==> src/rtl/mem_cycle_controller.sv <==
// -----------------------------------------------------------------------------
// mem_cycle_controller
//
// Sits behind the CPU bus interface and turns each CPU bus cycle into memory
// chip selects and strobes. The 24-bit address {bank_addr, address} is decoded
// into ROM, RAM or I/O. The CPU is held off by pulling rdy low for a
// per-region number of fast clocks. All logic runs on the fast FPGA clock.
// The CPU cycle is followed by sampling the phi2 level.
//
// Ports
//   clk            in   fast FPGA clock
//   internal_reset in   asynchronous, active-high reset
//   phi2           in   CPU phase-2 level, synchronous to clk
//   bank_addr[7:0] in   A23..A16
//   address[15:0]  in   A15..A0
//   re_n           in   read enable, active low
//   we_n           in   write enable, active low
//   vp_n           in   vector pull, active low
//   rdy            out  CPU ready (1 = proceed)
//   rom_ce_n       out  ROM chip select, active low
//   ram_ce_n       out  RAM chip select, active low
//   io_ce_n        out  I/O chip select, active low
//   mem_oe_n       out  memory output enable, active low
//   mem_we_n       out  memory write strobe, active low
//   region[1:0]    out  latched region: 0 none, 1 ROM, 2 RAM, 3 I/O
//   cycle_done     out  one-clk pulse at the end of each decoded cycle
//   bus_err        out  sticky flag, set when re_n and we_n are both low at
//                       cycle start
// -----------------------------------------------------------------------------
module mem_cycle_controller #(
  parameter logic [3:0] ROM_WAIT     = 4'd2,
  parameter logic [3:0] RAM_WAIT     = 4'd0,
  parameter logic [3:0] IO_WAIT      = 4'd3,
  parameter logic [7:0] RAM_TOP_BANK = 8'h07
) (
  input  logic        clk,
  input  logic        internal_reset,
  input  logic        phi2,
  input  logic [7:0]  bank_addr,
  input  logic [15:0] address,
  input  logic        re_n,
  input  logic        we_n,
  input  logic        vp_n,
  output logic        rdy,
  output logic        rom_ce_n,
  output logic        ram_ce_n,
  output logic        io_ce_n,
  output logic        mem_oe_n,
  output logic        mem_we_n,
  output logic [1:0]  region,
  output logic        cycle_done,
  output logic        bus_err
);

  localparam logic [1:0] REGION_NONE = 2'd0;
  localparam logic [1:0] REGION_ROM  = 2'd1;
  localparam logic [1:0] REGION_RAM  = 2'd2;
  localparam logic [1:0] REGION_IO   = 2'd3;

  typedef enum logic [1:0] {
    IDLE   = 2'd0,
    ACCESS = 2'd1,
    HOLD   = 2'd2
  } state_t;

  state_t      state_reg;
  logic [3:0]  count_reg;
  logic        phi2_q;

  // Combinational decode of the current bus inputs. These values are only
  // used at the clk edge where a cycle start is seen.
  logic [23:0] full_addr;
  logic [1:0]  dec_region;
  logic [3:0]  dec_wait;
  logic        cycle_start;
  logic        is_read;
  logic        is_write;

  assign full_addr   = {bank_addr, address};
  assign cycle_start = phi2 & ~phi2_q;

  // A read wins when both strobes are low. That case also raises bus_err.
  assign is_read  = ~re_n;
  assign is_write = re_n & ~we_n;

  // Priority decode: vector pull first. Next comes the I/O page, then the
  // top 8K of bank 0. The RAM banks follow, and anything left is unmapped.
  always_comb begin
    dec_region = REGION_NONE;
    if (!vp_n) begin
      dec_region = REGION_ROM;
    end else if (full_addr[23:16] == 8'h00 && full_addr[15:8] == 8'hDF) begin
      dec_region = REGION_IO;
    end else if (full_addr[23:16] == 8'h00 && full_addr[15:0] >= 16'hE000) begin
      dec_region = REGION_ROM;
    end else if (full_addr[23:16] <= RAM_TOP_BANK) begin
      dec_region = REGION_RAM;
    end
  end

  always_comb begin
    dec_wait = 4'd0;
    case (dec_region)
      REGION_ROM: dec_wait = ROM_WAIT;
      REGION_RAM: dec_wait = RAM_WAIT;
      REGION_IO:  dec_wait = IO_WAIT;
      default:    dec_wait = 4'd0;
    endcase
  end

  always_ff @(posedge clk or posedge internal_reset) begin
    if (internal_reset) begin
      state_reg  <= IDLE;
      count_reg  <= 4'd0;
      phi2_q     <= 1'b0;
      rdy        <= 1'b1;
      rom_ce_n   <= 1'b1;
      ram_ce_n   <= 1'b1;
      io_ce_n    <= 1'b1;
      mem_oe_n   <= 1'b1;
      mem_we_n   <= 1'b1;
      region     <= REGION_NONE;
      cycle_done <= 1'b0;
      bus_err    <= 1'b0;
    end else begin
      phi2_q     <= phi2;
      cycle_done <= 1'b0;

      case (state_reg)
        IDLE: begin
          // A start with neither strobe active is an idle CPU cycle. The
          // controller stays put and leaves every output as it is.
          if (cycle_start && (is_read || is_write)) begin
            region   <= dec_region;
            rom_ce_n <= ~(dec_region == REGION_ROM);
            ram_ce_n <= ~(dec_region == REGION_RAM);
            io_ce_n  <= ~(dec_region == REGION_IO);
            mem_oe_n <= ~is_read;
            mem_we_n <= ~is_write;
            if (!re_n && !we_n) begin
              bus_err <= 1'b1;
            end
            count_reg <= dec_wait;
            rdy       <= (dec_wait == 4'd0);
            state_reg <= (dec_wait == 4'd0) ? HOLD : ACCESS;
          end
        end

        ACCESS: begin
          // rdy rises on the edge that sees count 1. With a load of W this
          // keeps rdy low for exactly W clocks. An early phi2 fall is
          // ignored here, and HOLD picks it up on its first clock.
          if (count_reg == 4'd1) begin
            count_reg <= 4'd0;
            rdy       <= 1'b1;
            state_reg <= HOLD;
          end else begin
            count_reg <= count_reg - 4'd1;
          end
        end

        HOLD: begin
          // Strobes are kept until the registered phi2 shows the CPU has
          // left phase 2. region keeps its value for inspection afterwards.
          if (!phi2_q) begin
            rom_ce_n   <= 1'b1;
            ram_ce_n   <= 1'b1;
            io_ce_n    <= 1'b1;
            mem_oe_n   <= 1'b1;
            mem_we_n   <= 1'b1;
            cycle_done <= 1'b1;
            state_reg  <= IDLE;
          end
        end

        default: begin
          state_reg <= IDLE;
        end
      endcase
    end
  end

endmodule

==> config.mk <==
export PLATFORM = asap7
export DESIGN_NAME = mem_cycle_controller
export DESIGN_NICKNAME = d
export VERILOG_FILES = /design/src/rtl/mem_cycle_controller.sv
export SDC_FILE = /design/constraint.sdc
export NUM_CORES = 1
export LEC_CHECK = 0
export BUFFER_PORTS_ARGS = -buffer_cell BUFx2_ASAP7_75t_R
export CAP_MARGIN = 30
export CORE_MARGIN = 1.5
export CORE_UTILIZATION = 35
export CORNER = TC
export DETAILED_ROUTE_END_ITERATION = 8
export PLACE_DENSITY = 0.71
export SLEW_MARGIN = 30
export SYNTH_ARGS = -nofsm -noshare
export SYNTH_HDL_FRONTEND = slang
export SYNTH_SLANG_ARGS = --single-unit
==> constraint.sdc <==
# times in ps, capacitances in fF
create_clock -name clk -period 300 [get_ports clk]
set_clock_uncertainty 10 [all_clocks]
set_input_delay 75 -clock clk [delete_from_list [all_inputs] [get_ports clk]]
set_output_delay 75 -clock clk [all_outputs]
set_load 1 [all_outputs]
==> asap7_excerpts/config.mk <==
# From asap7/config.mk (excerpt)
# A value set with ?= is a default, which the design's own settings replace.
export DONT_USE_CELLS          = *x1p*_ASAP7* *xp*_ASAP7*
export DONT_USE_CELLS          += SDF* ICG*
export MIN_ROUTING_LAYER       ?= M2
export MIN_CLK_ROUTING_LAYER   ?= M4
export MAX_ROUTING_LAYER       ?= M7
==> asap7_excerpts/tech.lef <==
# From asap7/lef/asap7_tech_1x_201209.lef (excerpt)
LAYER M1
  TYPE ROUTING ;
  DIRECTION VERTICAL ;
  PITCH 0.036 ;
  WIDTH 0.018 ;
END M1
LAYER M2
  TYPE ROUTING ;
  DIRECTION HORIZONTAL ;
  WIDTH 0.018 ;
  PITCH 0.045 0.036 ;
END M2
LAYER M3
  TYPE ROUTING ;
  DIRECTION VERTICAL ;
  PITCH 0.036 ;
  WIDTH 0.018 ;
END M3
LAYER M4
  TYPE ROUTING ;
  DIRECTION HORIZONTAL ;
  PITCH 0.048 ;
  WIDTH 0.024 ;
END M4
LAYER M5
  TYPE ROUTING ;
  DIRECTION VERTICAL ;
  PITCH 0.048 ;
  WIDTH 0.024 ;
END M5
LAYER M6
  TYPE ROUTING ;
  DIRECTION HORIZONTAL ;
  PITCH 0.064 ;
  WIDTH 0.032 ;
END M6
LAYER M7
  TYPE ROUTING ;
  DIRECTION VERTICAL ;
  PITCH 0.064 ;
  WIDTH 0.032 ;
  TYPE ROUTING ;
  DIRECTION VERTICAL ;
END M7
# From asap7/lef/asap7sc7p5t_28_R_1x_220121a.lef (excerpt)
SITE asap7sc7p5t
  CLASS CORE ;
  SIZE 0.054 BY 0.270 ;
END asap7sc7p5t
==> asap7_excerpts/setRC.tcl <==
# From asap7/setRC.tcl (excerpt)
# Resistance in kohm and capacitance in fF, per um of wire. Final timing uses extracted values instead.
set_layer_rc -layer M2 -resistance 4.62311E-02 -capacitance 1.84542E-01
set_layer_rc -layer M3 -resistance 3.63251E-02 -capacitance 1.53955E-01
set_layer_rc -layer M4 -resistance 2.03083E-02 -capacitance 1.89434E-01
set_layer_rc -layer M5 -resistance 1.93005E-02 -capacitance 1.71593E-01
set_layer_rc -layer M6 -resistance 1.18619E-02 -capacitance 1.76146E-01
set_layer_rc -layer M7 -resistance 1.25311E-02 -capacitance 1.47030E-01
set_wire_rc -signal -resistance 3.23151E-02 -capacitance 1.73323E-01
set_wire_rc -clock -resistance 5.13971E-02 -capacitance 1.44549E-01
==> asap7_excerpts/cells.lib <==
/* Parts of the Liberty data used for synthesis and timing (excerpt, values as in the source).
   Cells: for some kinds of gate, the type with the most total area after synthesis of run 1. It
   also covers part of the worst setup path after layout of run 1. Delay tables are given for some
   arcs of that path, cut to the rows and columns near its slews and loads. All files have the units
   and conditions of the first. Other cells, attributes and tables are omitted. */
/* asap7/lib/NLDM/asap7sc7p5t_INVBUF_RVT_TT_nldm_220122.lib.gz */
library (asap7sc7p5t_INVBUF_RVT_TT_nldm_211120) {
  delay_model : table_lookup;
  capacitive_load_unit (1,ff);
  leakage_power_unit : "1pW";
  time_unit : "1ps";
  voltage_unit : "1V";
  nom_temperature : 25;
  nom_voltage : 0.7;
  operating_conditions (PVT_0P7V_25C) {
    process : 1;
    temperature : 25;
    voltage : 0.7;
  }
  cell (INVx1_ASAP7_75t_R) {
    area : 0.04374;
    leakage_power () {
      value : 51.1588;
    }
    pin (Y) {
      direction : output;
      function : "!A";
    }
    pin (A) {
      direction : input;
      capacitance : 0.619928;
    }
  }
}
/* asap7/lib/NLDM/asap7sc7p5t_SEQ_RVT_TT_nldm_220123.lib */
library (asap7sc7p5t_SEQ_RVT_TT_nldm_220123) {
  lu_table_template (delay_template_7x7) {
    variable_1 : input_net_transition;
    variable_2 : total_output_net_capacitance;
  }
  cell (DFFASRHQNx1_ASAP7_75t_R) {
    area : 0.37908;
    leakage_power () {
      value : 288.555;
    }
    pin (QN) {
      direction : output;
      function : "IQN";
      timing () {
        related_pin : "CLK";
        timing_sense : non_unate;
        timing_type : rising_edge;
        cell_fall (delay_template_7x7) {
          index_1 ("20, 40");
          index_2 ("5.76, 11.52, 23.04");
          values ( \
            "85.7377, 107.359, 146.133", \
            "91.4094, 113.046, 151.79" \
          );
        }
      }
    }
    pin (CLK) {
      direction : input;
      capacitance : 0.462899;
    }
    pin (D) {
      direction : input;
      capacitance : 0.561679;
    }
    pin (RESETN) {
      direction : input;
      capacitance : 0.73979;
    }
    pin (SETN) {
      direction : input;
      capacitance : 1.07945;
    }
    ff (IQN,IQNN) {
      clear : "!SETN";
      clocked_on : "CLK";
      next_state : "!D";
      preset : "!RESETN";
    }
  }
}
/* asap7/lib/NLDM/asap7sc7p5t_SIMPLE_RVT_TT_nldm_211120.lib.gz */
library (asap7sc7p5t_SIMPLE_RVT_TT_nldm_211120) {
  lu_table_template (delay_template_7x7_x1) {
    variable_1 : input_net_transition;
    variable_2 : total_output_net_capacitance;
  }
  cell (AND2x2_ASAP7_75t_R) {
    area : 0.08748;
    leakage_power () {
      value : 149.786;
    }
    pin (Y) {
      direction : output;
      function : "(A * B)";
      timing () {
        related_pin : "A";
        timing_sense : positive_unate;
        timing_type : combinational;
        cell_rise (delay_template_7x7_x1) {
          index_1 ("5, 10");
          index_2 ("1.44, 2.88, 5.76");
          values ( \
            "19.6216, 23.2398, 29.5261", \
            "20.8447, 24.452, 30.7625" \
          );
        }
      }
    }
    pin (A) {
      direction : input;
      capacitance : 0.483326;
    }
    pin (B) {
      direction : input;
      capacitance : 0.526322;
    }
  }
  cell (NAND2x2_ASAP7_75t_R) {
    area : 0.1458;
    pin (Y) {
      direction : output;
      function : "(!A) + (!B)";
      timing () {
        related_pin : "A";
        timing_sense : negative_unate;
        timing_type : combinational;
        cell_rise (delay_template_7x7_x1) {
          index_1 ("40, 80, 160");
          index_2 ("1.44, 2.88");
          values ( \
            "21.1904, 25.2834", \
            "28.903, 34.6813", \
            "40.2223, 47.9293" \
          );
        }
      }
    }
    pin (A) {
      direction : input;
      capacitance : 1.92205;
    }
    pin (B) {
      direction : input;
      capacitance : 2.03952;
    }
  }
  cell (OR3x1_ASAP7_75t_R) {
    area : 0.08748;
    leakage_power () {
      value : 98.7865;
    }
    pin (Y) {
      direction : output;
      function : "(A) + (B) + (C)";
      timing () {
        related_pin : "C";
        timing_sense : positive_unate;
        timing_type : combinational;
        cell_rise (delay_template_7x7_x1) {
          index_1 ("5, 10, 20, 40, 80");
          index_2 ("0.72, 1.44, 2.88, 5.76");
          values ( \
            "14.2553, 17.3658, 23.2396, 34.7111", \
            "16.0139, 19.159, 25.0419, 36.5235", \
            "19.1532, 22.2542, 28.1275, 39.6234", \
            "23.645, 26.787, 32.7036, 44.2243", \
            "29.68, 32.863, 38.6719, 50.3791" \
          );
        }
      }
    }
    pin (A) {
      direction : input;
      capacitance : 0.591509;
    }
    pin (B) {
      direction : input;
      capacitance : 0.553062;
    }
    pin (C) {
      direction : input;
      capacitance : 0.553348;
    }
  }
}
# [The excerpt's cells in the synthesized netlist of run 1]
[synth_cells_by_type] lib_cell="DFFASRHQNx1" count=17 total_area_um2=6.444
[synth_cells_by_type] lib_cell="OR3x1" count=10 total_area_um2=0.875
[synth_cells_by_type] lib_cell="INVx1" count=18 total_area_um2=0.787
[synth_cells_by_type] lib_cell="AND2x2" count=6 total_area_um2=0.525
[synth_cells_by_type] lib_cell="NAND2x2" count=1 total_area_um2=0.146
[synth_cells_by_type] lib_cell="types not in the excerpt (27)" count=52 total_area_um2=5.934
[synth_cells_by_type] lib_cell="all cells" count=104 total_area_um2=14.711

# [Cell delays on the worst setup path of the routed design of run 1]
# Loads are pin plus wire capacitance. Wire resistance can move a delay away from a plain table lookup.
[layout_launch] path_type="reg-to-reg" launch_clk_at_ps=44.9
[layout_path_arcs] lib_cell="DFFASRHQNx1" arc="CLK to QN" edge_in_out="rise to fall" input_wire_delay_ps=0.0 input_transition_ps=31.7 load_cap_fF=6.30 cell_delay_ps=90.8
[layout_path_arcs] lib_cell="NAND2x2" arc="A to Y" edge_in_out="fall to rise" input_wire_delay_ps=0.6 input_transition_ps=61.8 load_cap_fF=1.91 cell_delay_ps=27.0
[layout_path_arcs] lib_cell="OR3x1" arc="C to Y" edge_in_out="rise to rise" input_wire_delay_ps=0.1 input_transition_ps=26.8 load_cap_fF=5.07 cell_delay_ps=38.0
[layout_path_arcs] lib_cell="BUFx3" arc="A to Y" edge_in_out="rise to rise" input_wire_delay_ps=0.4 input_transition_ps=49.7 load_cap_fF=3.99 cell_delay_ps=31.2
[layout_path_arcs] lib_cell="OR3x1" arc="C to Y" edge_in_out="rise to rise" input_wire_delay_ps=0.5 input_transition_ps=17.5 load_cap_fF=0.58 cell_delay_ps=17.8
[layout_path_arcs] lib_cell="AND2x2" arc="A to Y" edge_in_out="rise to rise" input_wire_delay_ps=0.0 input_transition_ps=8.7 load_cap_fF=0.83 cell_delay_ps=19.0
[layout_path_end] arrival_ps=270.5 required_time_ps=323.2 path_slack_ps=52.7

==> impl_metrics.py, run 1 <==
metrics = {
    "status": {
        "status": "completed",
    },
    "place": {
        "post-place-ws_ps": 28.49,
        "numPortBuffers": 31,
        "place_congestion": 0.5196,
        "dpl.hpwl_microns": 254.8,
    },
    "synth": {
        "synth_ff_type": "DFFASRHQNx1",
        "async_flop_share_pct": 100.0,
        "synthesis.area_sq_um": 14.71,
        "synthDistinctLibCells": 32,
        "synth_seq_cells": 17,
        "yosys-top-cells-area": "DFFASRHQNx1 44%, OR3x1 5.9%, INVx1 5.4%",
        "yosys.area.top_type_share_pct": 43.81,
        "yosysTopAreaCell": "DFFASRHQNx1",
        "synth_warnings": 1,
        "avgSynthCellArea_sq_um": 0.1415,
        "seq_area_frac_synth_pct": 43.81,
        "syn_inst": 104,
    },
    "clock_network": {
        "cts-root-buf": "BUFx2",
        "insertion_delay_ps": 45,
        "cts.sinks": 17,
        "cts_buffers": 3,
        "clk_pin_slew_ps": 32,
        "htreeDepth": 1,
        "cts_setup_buffers": 0,
        "cts_max_path_buffers": 2,
        "holdBufCountCts": 0,
        "cts_resized": 0,
        "cts_tree": "done",
    },
    "finish": {
        "multi_input_area_sq_um": 6.867,
        "nNetsFinal": 185,
        "n_antenna_cell": 0,
        "largest_reg_flops": 4,
        "fillers": 215,
        "area_delta_synth_final_pct": 30.43,
        "seq_area_sq_um": 6.444,
        "drive_gt1_share_pct": 37.66,
    },
    "timing": {
        "finalMaxSlewViolations": 0,
        "finalCritPeriodShare_pct": 82.44,
        "whs_ps": 18.46,
        "fin_crit_ps": 247.3,
        "rsz0062_at_grt": "no",
        "maxSlewHeadroom_pct": 59.81,
        "setup_viol_count_final": 0,
        "worstMarginPinSlew_ps": 128.6,
        "tns_ps": 0,
        "fin_ws_ps": 52.68,
        "fmaxAchievable_mhz": 4043,
        "hold_viol": 0,
    },
    "floorplan": {
        "core_area_sq_um": 39.91,
        "die_area_sq_um": 89.93,
        "die_w_microns": 9.483,
        "rows": 23,
        "die_h_microns": 9.483,
        "initial_utilization_pct": 36.87,
        "ios": 40,
    },
    "critical_path": {
        "path_max_fanout": 7,
        "path_cells": "NAND2x2, OR3x1, BUFx3, OR3x1, AND2x2",
        "critPathSlowestCell": "DFFASRHQNx1",
        "crit_buf_inv": 1,
        "worstPathArrival_ps": 271,
        "slowest_delay_ps": 91,
        "startpoint_type": "flop",
        "path_class": "reg2reg",
        "endpoint_kind": "flop",
        "crit_top_cell": "OR3x1",
        "required_ps": 323,
        "crit_family": "simple AND/OR/NAND/NOR gates",
    },
    "route": {
        "first_iter_violations": 36,
        "wire_per_inst_microns": 1.485,
        "ant_nets": 0,
        "drc": 0,
        "num_vias": 1085,
        "drtPass1Iterations": 2,
        "wirelength_microns": 297,
        "routed_via_density": 5.425,
    },
    "power_and_ir_drop": {
        "ir_drop_mv": 3.766,
        "p_leak_nw": 12.68,
        "power.density_nw_per_um2": 15660,
    },
    "job": {
        "max_cap_viol_count": 0,
    },
    "global_routing": {
        "grt_pass1_wl_microns": 502,
        "track_usage_pct": 4.347,
        "grt_max_degree": 14,
        "grt_remaining_overflow": 0,
        "grt_pass1_vias": 1077,
    },
    "hold_path": {
        "hp-class": "in2reg",
    },
}
## cell usage in the layout (no fill, tap or decap), drive strengths merged
cell type  count
OR5            2
AOI22          2
AND2           7
OR2            1
OA31           1
NOR2           3
OAI21          2
AND5           1
BUF           38
NOR3           2
INV           19
OR3           10
NAND3          1
AND4           2
AO21           6
AO221          2
DFFASRHQN     17
XNOR2          1
NAND2          7
AOI21          2
OA21           2
AO22           1
TIEHI         17
OA211          3
AND3           4
AO32           1
## path summary, 6_finish.rpt
kind                                           from                  endpoint  slack, ps  depth (start not counted)
setup / recovery           state_reg[0]$_DFFE_PP0P_      mem_we_n$_DFFE_PP1P_         53                          5
hold / removal                                 phi2          phi2_q$_DFF_PP0_         18                          1
setup reg to reg           state_reg[0]$_DFFE_PP0P_      mem_we_n$_DFFE_PP1P_         53                          5
hold reg to reg                 io_ce_n$_DFFE_PP1P_       io_ce_n$_DFFE_PP1P_         48                          1
max in group asynchronous            internal_reset  state_reg[1]$_DFFE_PP0P_        164                          3
min in group asynchronous            internal_reset     region[0]$_DFFE_PP0P_         43                          2
## power by group
part           leakage, nW  switching, mW  internal [mW]
registers             3.02         0.0202         0.0947
logic                 9.15         0.0633         0.0765
clock network        0.512         0.0216         0.0243
## per-stage QoR
| stage | cell area [sq um] | power [mW] | util [%] | cells |
|---|---|---|---|---|
| floorplan | 15.41 | 0.2334 | - | 120 |
| global placement | 18.76 | 0.2547 | 47.02 | 196 |
| detailed placement | 18.76 | 0.2577 | 47.02 | 196 |
| CTS | 19.19 | 0.3022 | 48.08 | 200 |
| global route | 19.19 | 0.3133 | 48.08 | 200 |
| finish | 19.19 | 0.3005 | 48.08 | 200 |
## cell families (layout without fill, tap and decap cells)
kind of cell | Yosys count | after routing | synth area share, %
AND/OR/NAND/NOR | 40 | 40 | 27.75
AO/OA/AOI/OAI | 22 | 22 | 17.84
XOR/XNOR | 1 | 1 | 1.090
other | 1 | 17 | 0.2973
flip-flops | 17 | 17 | 43.81
buffers and inverters | 23 | 57 | 9.217
## Yosys cell counts (all sizes together), types with 2 or more instances
cell type / instances
INV: 19
DFFASRHQN: 17
OR3: 10
AND2: 7
NAND2: 7
AO21: 6
AND3: 4
BUF: 4
NOR2: 3
OA211: 3
AND4: 2
AO221: 2
AOI21: 2
AOI22: 2
NOR3: 2
OA21: 2
OAI21: 2
OR5: 2
## layout make-up
cell class,instances,share of cell area [%]
Clock buffer,4,2.204
Inverter,19,4.407
Multi-Input combinational cell,63,35.79
Sequential cell,17,33.59
Tap cell,46,6.991
Tie cell,17,3.875
Timing Repair Buffer,34,13.15
## per-layer routing
layer  wire length (microns)  global-route usage, %  up-vias
M1                         -                      -      434
M2                       112                  8.909      582
M3                       136                  8.254       60
M4                        40                  2.555        9
M5                         8                  1.655        0
M6                         0                      0        0
M7                         0                      0        -
No activity file was read; power rests on OpenSTA's default activity.
==> run 2, diff against run 1 <==
--- a/config.mk
+++ b/config.mk
@@ -5,13 +5,14 @@
 export SDC_FILE = /design/constraint.sdc
 export NUM_CORES = 1
 export LEC_CHECK = 0
+export ABC_AREA = 1
 export BUFFER_PORTS_ARGS = -buffer_cell BUFx2_ASAP7_75t_R
 export CAP_MARGIN = 30
 export CORE_MARGIN = 1.5
 export CORE_UTILIZATION = 35
 export CORNER = TC
 export DETAILED_ROUTE_END_ITERATION = 8
-export PLACE_DENSITY = 0.71
+export PLACE_DENSITY = 0.73
 export SLEW_MARGIN = 30
 export SYNTH_ARGS = -nofsm -noshare
 export SYNTH_HDL_FRONTEND = slang
==> constraint.sdc (replaced) <==
# times in ps, capacitances in fF
create_clock -name clk -period 210 [get_ports clk]
set_clock_uncertainty 10 [all_clocks]
set_input_delay 52.5 -clock clk [delete_from_list [all_inputs] [get_ports clk]]
set_output_delay 52.5 -clock clk [all_outputs]
set_load 1 [all_outputs]
==> run 2 against run 1 <==
Effect of this change: the run now ends with negative setup slack unresolved; synthesized cell count up 7.7%; die area up 0.61%; sequential share of layout area down 5.6 points; sequential power up 45%; register-to-register slack worse by 59 ps; via count up 6.5%; first-iteration DRC count down 83%; critical endpoint is now io_ce_n$_DFFE_PP1P_; highest routed layer unchanged.
==> impl_metrics.py, run 2 <==
metrics = {
    "route": {
        "routed_via_density": 4.718,
        "wl_m4_microns": 33,
        "num_vias": 1156,
        "ant_nets": 0,
        "wirelength_microns": 298,
        "drtPass1Iterations": 2,
        "wire_per_inst_microns": 1.216,
        "wl_m2_microns": 117,
        "first_iter_violations": 6,
        "wl_m3_microns": 141,
        "drc": 0,
    },
    "finish": {
        "nNetsFinal": 230,
        "largest_reg_flops": 4,
        "drive_gt1_share_pct": 47.74,
        "final_common_cell": "BUFx3",
        "n_antenna_cell": 0,
        "stdcell_count": 245,
        "area_delta_synth_final_pct": 55.41,
        "final_cell_mix": "37 x BUFx3, 32 x BUFx2, 19 x INVx1",
    },
    "timing": {
        "fmaxAchievable_mhz": 4616,
        "fin_ws_ps": -6.648,
        "maxSlewHeadroom_pct": 62.12,
        "finalMaxSlewViolations": 0,
        "hold_viol": 0,
        "rsz0062_at_grt": "yes",
        "tns_ps": -35.72,
        "whs_ps": 14.53,
        "setup_viol_count_final": 10,
        "fin_crit_ps": 216.6,
        "worstMarginPinSlew_ps": 121.2,
        "finalCritPeriodShare_pct": 103.2,
    },
    "synth": {
        "synth_commonest_cells": "23 x INVx1, 17 x DFFASRHQNx1, 17 x NOR2x1, 13 x NAND2x1",
        "synthDistinctLibCells": 20,
        "synth_warnings": 1,
        "synth_seq_cells": 17,
        "seq_area_frac_synth_pct": 43.42,
        "syn_inst": 112,
        "synthesis.area_sq_um": 14.84,
        "yosys.area.top_type_share_pct": 43.42,
        "yosysTopAreaCell": "DFFASRHQNx1",
        "async_flop_share_pct": 100.0,
        "avgSynthCellArea_sq_um": 0.1325,
        "yosysMostFrequentCell": "INVx1",
        "synth_ff_type": "DFFASRHQNx1",
        "yosys-top-cells-area": "DFFASRHQNx1 43%, NOR2x1 10%, NAND2x1 7.7%",
    },
    "critical_path": {
        "endpoint_kind": "flop",
        "startpoint_type": "flop",
        "required_ps": 228,
        "worstPathArrival_ps": 235,
        "path_class": "reg2reg",
        "path_max_fanout": 4,
    },
    "place": {
        "dpl.hpwl_microns": 254.1,
        "numPortBuffers": 31,
        "place_congestion": 0.5079,
        "post-place-ws_ps": -27.25,
        "dp.cells": 225,
    },
    "floorplan": {
        "die_w_microns": 9.512,
        "die_area_sq_um": 90.48,
        "initial_utilization_pct": 36.88,
        "die_h_microns": 9.512,
        "core_area_sq_um": 40.24,
        "rows": 23,
        "ios": 40,
    },
    "clock_network": {
        "cts-root-buf": "BUFx2",
        "htreeDepth": 1,
        "cts_tree": "done",
        "cts_buffers": 3,
        "insertion_delay_ps": 44,
        "clk_pin_slew_ps": 29,
        "cts.sinks": 17,
        "cts_max_path_buffers": 2,
    },
    "global_routing": {
        "grt_pass1_wl_microns": 499,
        "track_usage_pct": 4.269,
        "grt_remaining_overflow": 0,
        "grt_pass1_vias": 1172,
        "grt_max_degree": 13,
    },
    "status": {
        "status": "complete, but fails checks",
        "failed_checks": "negative setup slack",
    },
    "hold_path": {
        "hp-class": "in2reg",
    },
    "job": {
        "max_cap_viol_count": 0,
    },
    "power_and_ir_drop": {
        "ir_drop_mv": 6.030,
        "total_power_uw": 489.4,
        "p_leak_nw": 18.59,
        "power.density_nw_per_um2": 21220,
    },
}
run 2: changes by cell type after synthesis, moves of 3 or more:
| cell | delta |
|---|---|
| OR3x1 | -8 |
| NAND2x1 | +7 |
| OAI21x1 | +5 |
| OA211x2 | -3 |
| INVx1 | +5 |
| NOR2x1 | +14 |
| AO21x1 | -3 |
| AOI21x1 | +5 |
run 2: area by class of cell:
type / count / area, sq um
Multi-Input combinational cell: 69 / 7.334
Inverter: 24 / 1.196
Fill cell: 205 / 17.18
Timing Repair Buffer: 68 / 5.715
Tie cell: 17 / 0.7436
Clock buffer: 4 / 0.2916
Tap cell: 46 / 1.341
Sequential cell: 17 / 6.444
run 2: through the flow:
stage                     util, %  cell area (sq um)
after floorplan                 -              15.56
after global placement      51.81              20.85
after detailed placement    51.81              20.85
after CTS                   55.33              22.26
after global routing        57.32              23.07
final                       57.32              23.07
run 2: cells by family after synthesis:
| family | Yosys count | synth area share, % |
|---|---|---|
| AND/OR/NAND/NOR | 46 | 29.57 |
| other | 1 | 0.2947 |
| AO/OA/AOI/OAI | 23 | 18.17 |
| buffers and inverters | 25 | 8.546 |
| flip-flops | 17 | 43.42 |
run 2: final timing paths:
kind                                          start                  endpoint  slack (ps)  depth (start not counted)
hold reg to reg            count_reg[2]$_DFFE_PP0P_  count_reg[2]$_DFFE_PP0P_          50                          1
setup reg to reg           state_reg[0]$_DFFE_PP0P_       io_ce_n$_DFFE_PP1P_          -7                          6
max in group asynchronous            internal_reset  count_reg[3]$_DFFE_PP0P_          96                          3
min in group asynchronous            internal_reset      cycle_done$_DFF_PP0_          20                          2
setup / recovery           state_reg[0]$_DFFE_PP0P_       io_ce_n$_DFFE_PP1P_          -7                          6
hold / removal                                 phi2          phi2_q$_DFF_PP0_          15                          2
run 2: what timing repair did:
action                                  4_1_cts  5_1_grt
setup buffers                                 8        7
endpoints found under the setup margin       20       21
hold buffers                                  1        0
endpoints found under the hold margin         1        0
resized for setup                             9        8
pin swaps                                     9       13
run 2: where the power goes:
| group | switching, mW | internal, mW | total [mW] |
|---|---|---|---|
| combinational | 0.125 | 0.149 | 0.274 |
| sequential | 0.0223 | 0.145 | 0.167 |
| clock | 0.0291 | 0.0194 | 0.0486 |
run 2: per-layer routing:
| layer | share of wire [%] | up-vias | GRT usage, % |
|---|---|---|---|
| M1 | - | 499 | - |
| M2 | 39 | 601 | 8.557 |
| M3 | 47 | 45 | 8.456 |
| M4 | 11 | 11 | 2.646 |
| M5 | 1.7 | 0 | 1.229 |
| M6 | 0 | 0 | 0 |
| M7 | 0 | - | 0 |
run 2: worst max-delay path, stage by stage (launching register included):
cell and delay, ps:
DFFASRHQNx1 68, NAND2x1 13, OR3x2 50, INVx6 15
AND2x4 21, NOR2x2 12, NAND2x2 11
==> run 3, diff against run 2 <==
--- a/config.mk
+++ b/config.mk
@@ -5,7 +5,6 @@
 export SDC_FILE = /design/constraint.sdc
 export NUM_CORES = 1
 export LEC_CHECK = 0
-export ABC_AREA = 1
 export BUFFER_PORTS_ARGS = -buffer_cell BUFx2_ASAP7_75t_R
 export CAP_MARGIN = 30
 export CORE_MARGIN = 1.5
==> run 3 against run 2 <==
Effect of this change: the flow still finishes with violations (negative setup slack); final cell count decreased by 5.3%; critical path type unchanged; largest cell class unchanged; setup slack got worse by 15 ps; count of clock-buffer cells in the layout unchanged; routed wire length increased by 14%; final area decreased by 3.5%; clock power about the same; total power increased by 0.59%; critical path depth unchanged.
==> impl_metrics.py, run 3 (synthesis gave the netlist of run 1 again) <==
metrics = {
    "route": {
        "drc": 0,
        "wire_per_inst_microns": 1.466,
        "ant_nets": 0,
        "wirelength_microns": 340,
        "num_vias": 1222,
        "first_iter_violations": 39,
        "drtPass1Iterations": 3,
        "routed_via_density": 5.267,
    },
    "timing": {
        "finalMaxSlewViolations": 0,
        "fmaxAchievable_mhz": 4324,
        "hold_viol": 0,
        "fin_crit_ps": 231.3,
        "setup_viol_count_final": 13,
        "worstMarginPinSlew_ps": 114.6,
        "whs_ps": 14.69,
        "finalCritPeriodShare_pct": 110.1,
        "maxSlewHeadroom_pct": 64.19,
        "fin_ws_ps": -21.26,
        "rsz0062_at_grt": "yes",
        "tns_ps": -175.8,
    },
    "place": {
        "numPortBuffers": 31,
        "dpl.hpwl_microns": 267.5,
        "place_congestion": 0.5215,
    },
    "clock_network": {
        "htreeDepth": 1,
        "cts_tree": "done",
        "clk_pin_slew_ps": 29,
        "cts-root-buf": "BUFx2",
        "cts_max_path_buffers": 2,
        "insertion_delay_ps": 44,
        "cts_buffers": 3,
        "cts.sinks": 17,
    },
    "finish": {
        "n_antenna_cell": 0,
        "nNetsFinal": 217,
        "final_cell_mix": "37 x BUFx3, 31 x BUFx2, 17 x INVx1, 17 x DFFASRHQNx1, 17 x TIEHIx1",
        "drive_gt1_share_pct": 50.54,
        "final_common_cell": "BUFx3",
        "area_delta_synth_final_pct": 51.34,
        "largest_reg_flops": 4,
        "utilization_pct": 55.79,
    },
    "job": {
        "max_cap_viol_count": 0,
    },
    "floorplan": {
        "initial_utilization_pct": 36.87,
        "die_area_sq_um": 89.93,
        "rows": 23,
        "die_h_microns": 9.483,
        "die_w_microns": 9.483,
        "ios": 40,
        "core_area_sq_um": 39.91,
    },
    "critical_path": {
        "required_ps": 243,
        "startpoint_type": "flop",
        "path_max_fanout": 4,
        "path_class": "reg2reg",
        "worstPathArrival_ps": 264,
        "endpoint_kind": "flop",
    },
    "global_routing": {
        "track_usage_pct": 4.940,
        "grt_pass1_vias": 1229,
        "grt_remaining_overflow": 0,
        "grt_max_degree": 12,
        "grt_pass1_wl_microns": 558,
    },
    "status": {
        "failed_checks": "negative setup slack",
        "status": "complete, but fails checks",
    },
    "power_and_ir_drop": {
        "p_leak_nw": 17.68,
        "ir_drop_mv": 6.562,
        "power.density_nw_per_um2": 22110,
    },
    "hold_path": {
        "hp-class": "in2reg",
    },
}
-- run 3: through the flow --
step | setup WS, ps | area (sq um) | power [mW] | instances
2_1_floorplan | -18.67 | 15.41 | 0.3335 | 120
3_3_place_gp | -30.56 | 20.43 | 0.3931 | 215
3_5_place_dp | -33.45 | 20.43 | 0.3960 | 215
4_1_cts | -18.27 | 21.93 | 0.4754 | 229
5_1_grt | -26.46 | 22.26 | 0.5111 | 232
6_report | -21.26 | 22.26 | 0.4922 | 232
-- run 3: layout make-up --
| type | instances | area (sq um) |
|---|---|---|
| fill | 211 | 17.64 |
| multi-input combinational | 63 | 7.071 |
| sequential | 17 | 6.444 |
| timing repair buffer | 66 | 5.497 |
| tap | 46 | 1.341 |
| inverter | 19 | 0.8748 |
| tie | 17 | 0.7436 |
| clock buffer | 4 | 0.2916 |
-- run 3: per-layer routing --
metal	wire, microns	global-route usage, %	vias up
M1	-	-	497
M2	109	9.154	645
M3	174	10.41	71
M4	47	2.783	9
M5	8	1.749	0
M6	0	0	0
M7	0	0	-
-- run 3: report_power, final --
group / total [mW] / internal (mW) / switching [mW]
registers: 0.153 / 0.135 / 0.0179
clock network: 0.0483 / 0.0194 / 0.0289
logic: 0.291 / 0.169 / 0.122
-- run 3: worst paths after layout --
path / startpoint / end / slack [ps] / cells after the start
max: state_reg[0]$_DFFE_PP0P_ / count_reg[0]$_DFFE_PP0P_ / -21 / 6
min: phi2 / phi2_q$_DFF_PP0_ / 15 / 2
max reg2reg: state_reg[0]$_DFFE_PP0P_ / count_reg[0]$_DFFE_PP0P_ / -21 / 6
min reg2reg: bus_err$_DFFE_PP0P_ / bus_err$_DFFE_PP0P_ / 56 / 2
max in group asynchronous: internal_reset / state_reg[1]$_DFFE_PP0P_ / 103 / 3
min in group asynchronous: internal_reset / cycle_done$_DFF_PP0_ / 18 / 2
-- run 3: timing repair --
action                                  CTS  global route
cloned                                    0             0
hold buffers                              1             0
endpoints found under the setup margin   15            20
gates resized for setup                   5             5
endpoints found under the hold margin     1             0
pin swaps                                12             4
setup buffers                             9             3
-- run 3: worst max-delay path: stages, from the launching register on --
cell and delay [ps]:
DFFASRHQNx1 65, BUFx3 25, NAND2x2 10, OR3x1 40, BUFx3 24, AO21x1 21, OA211x2 34
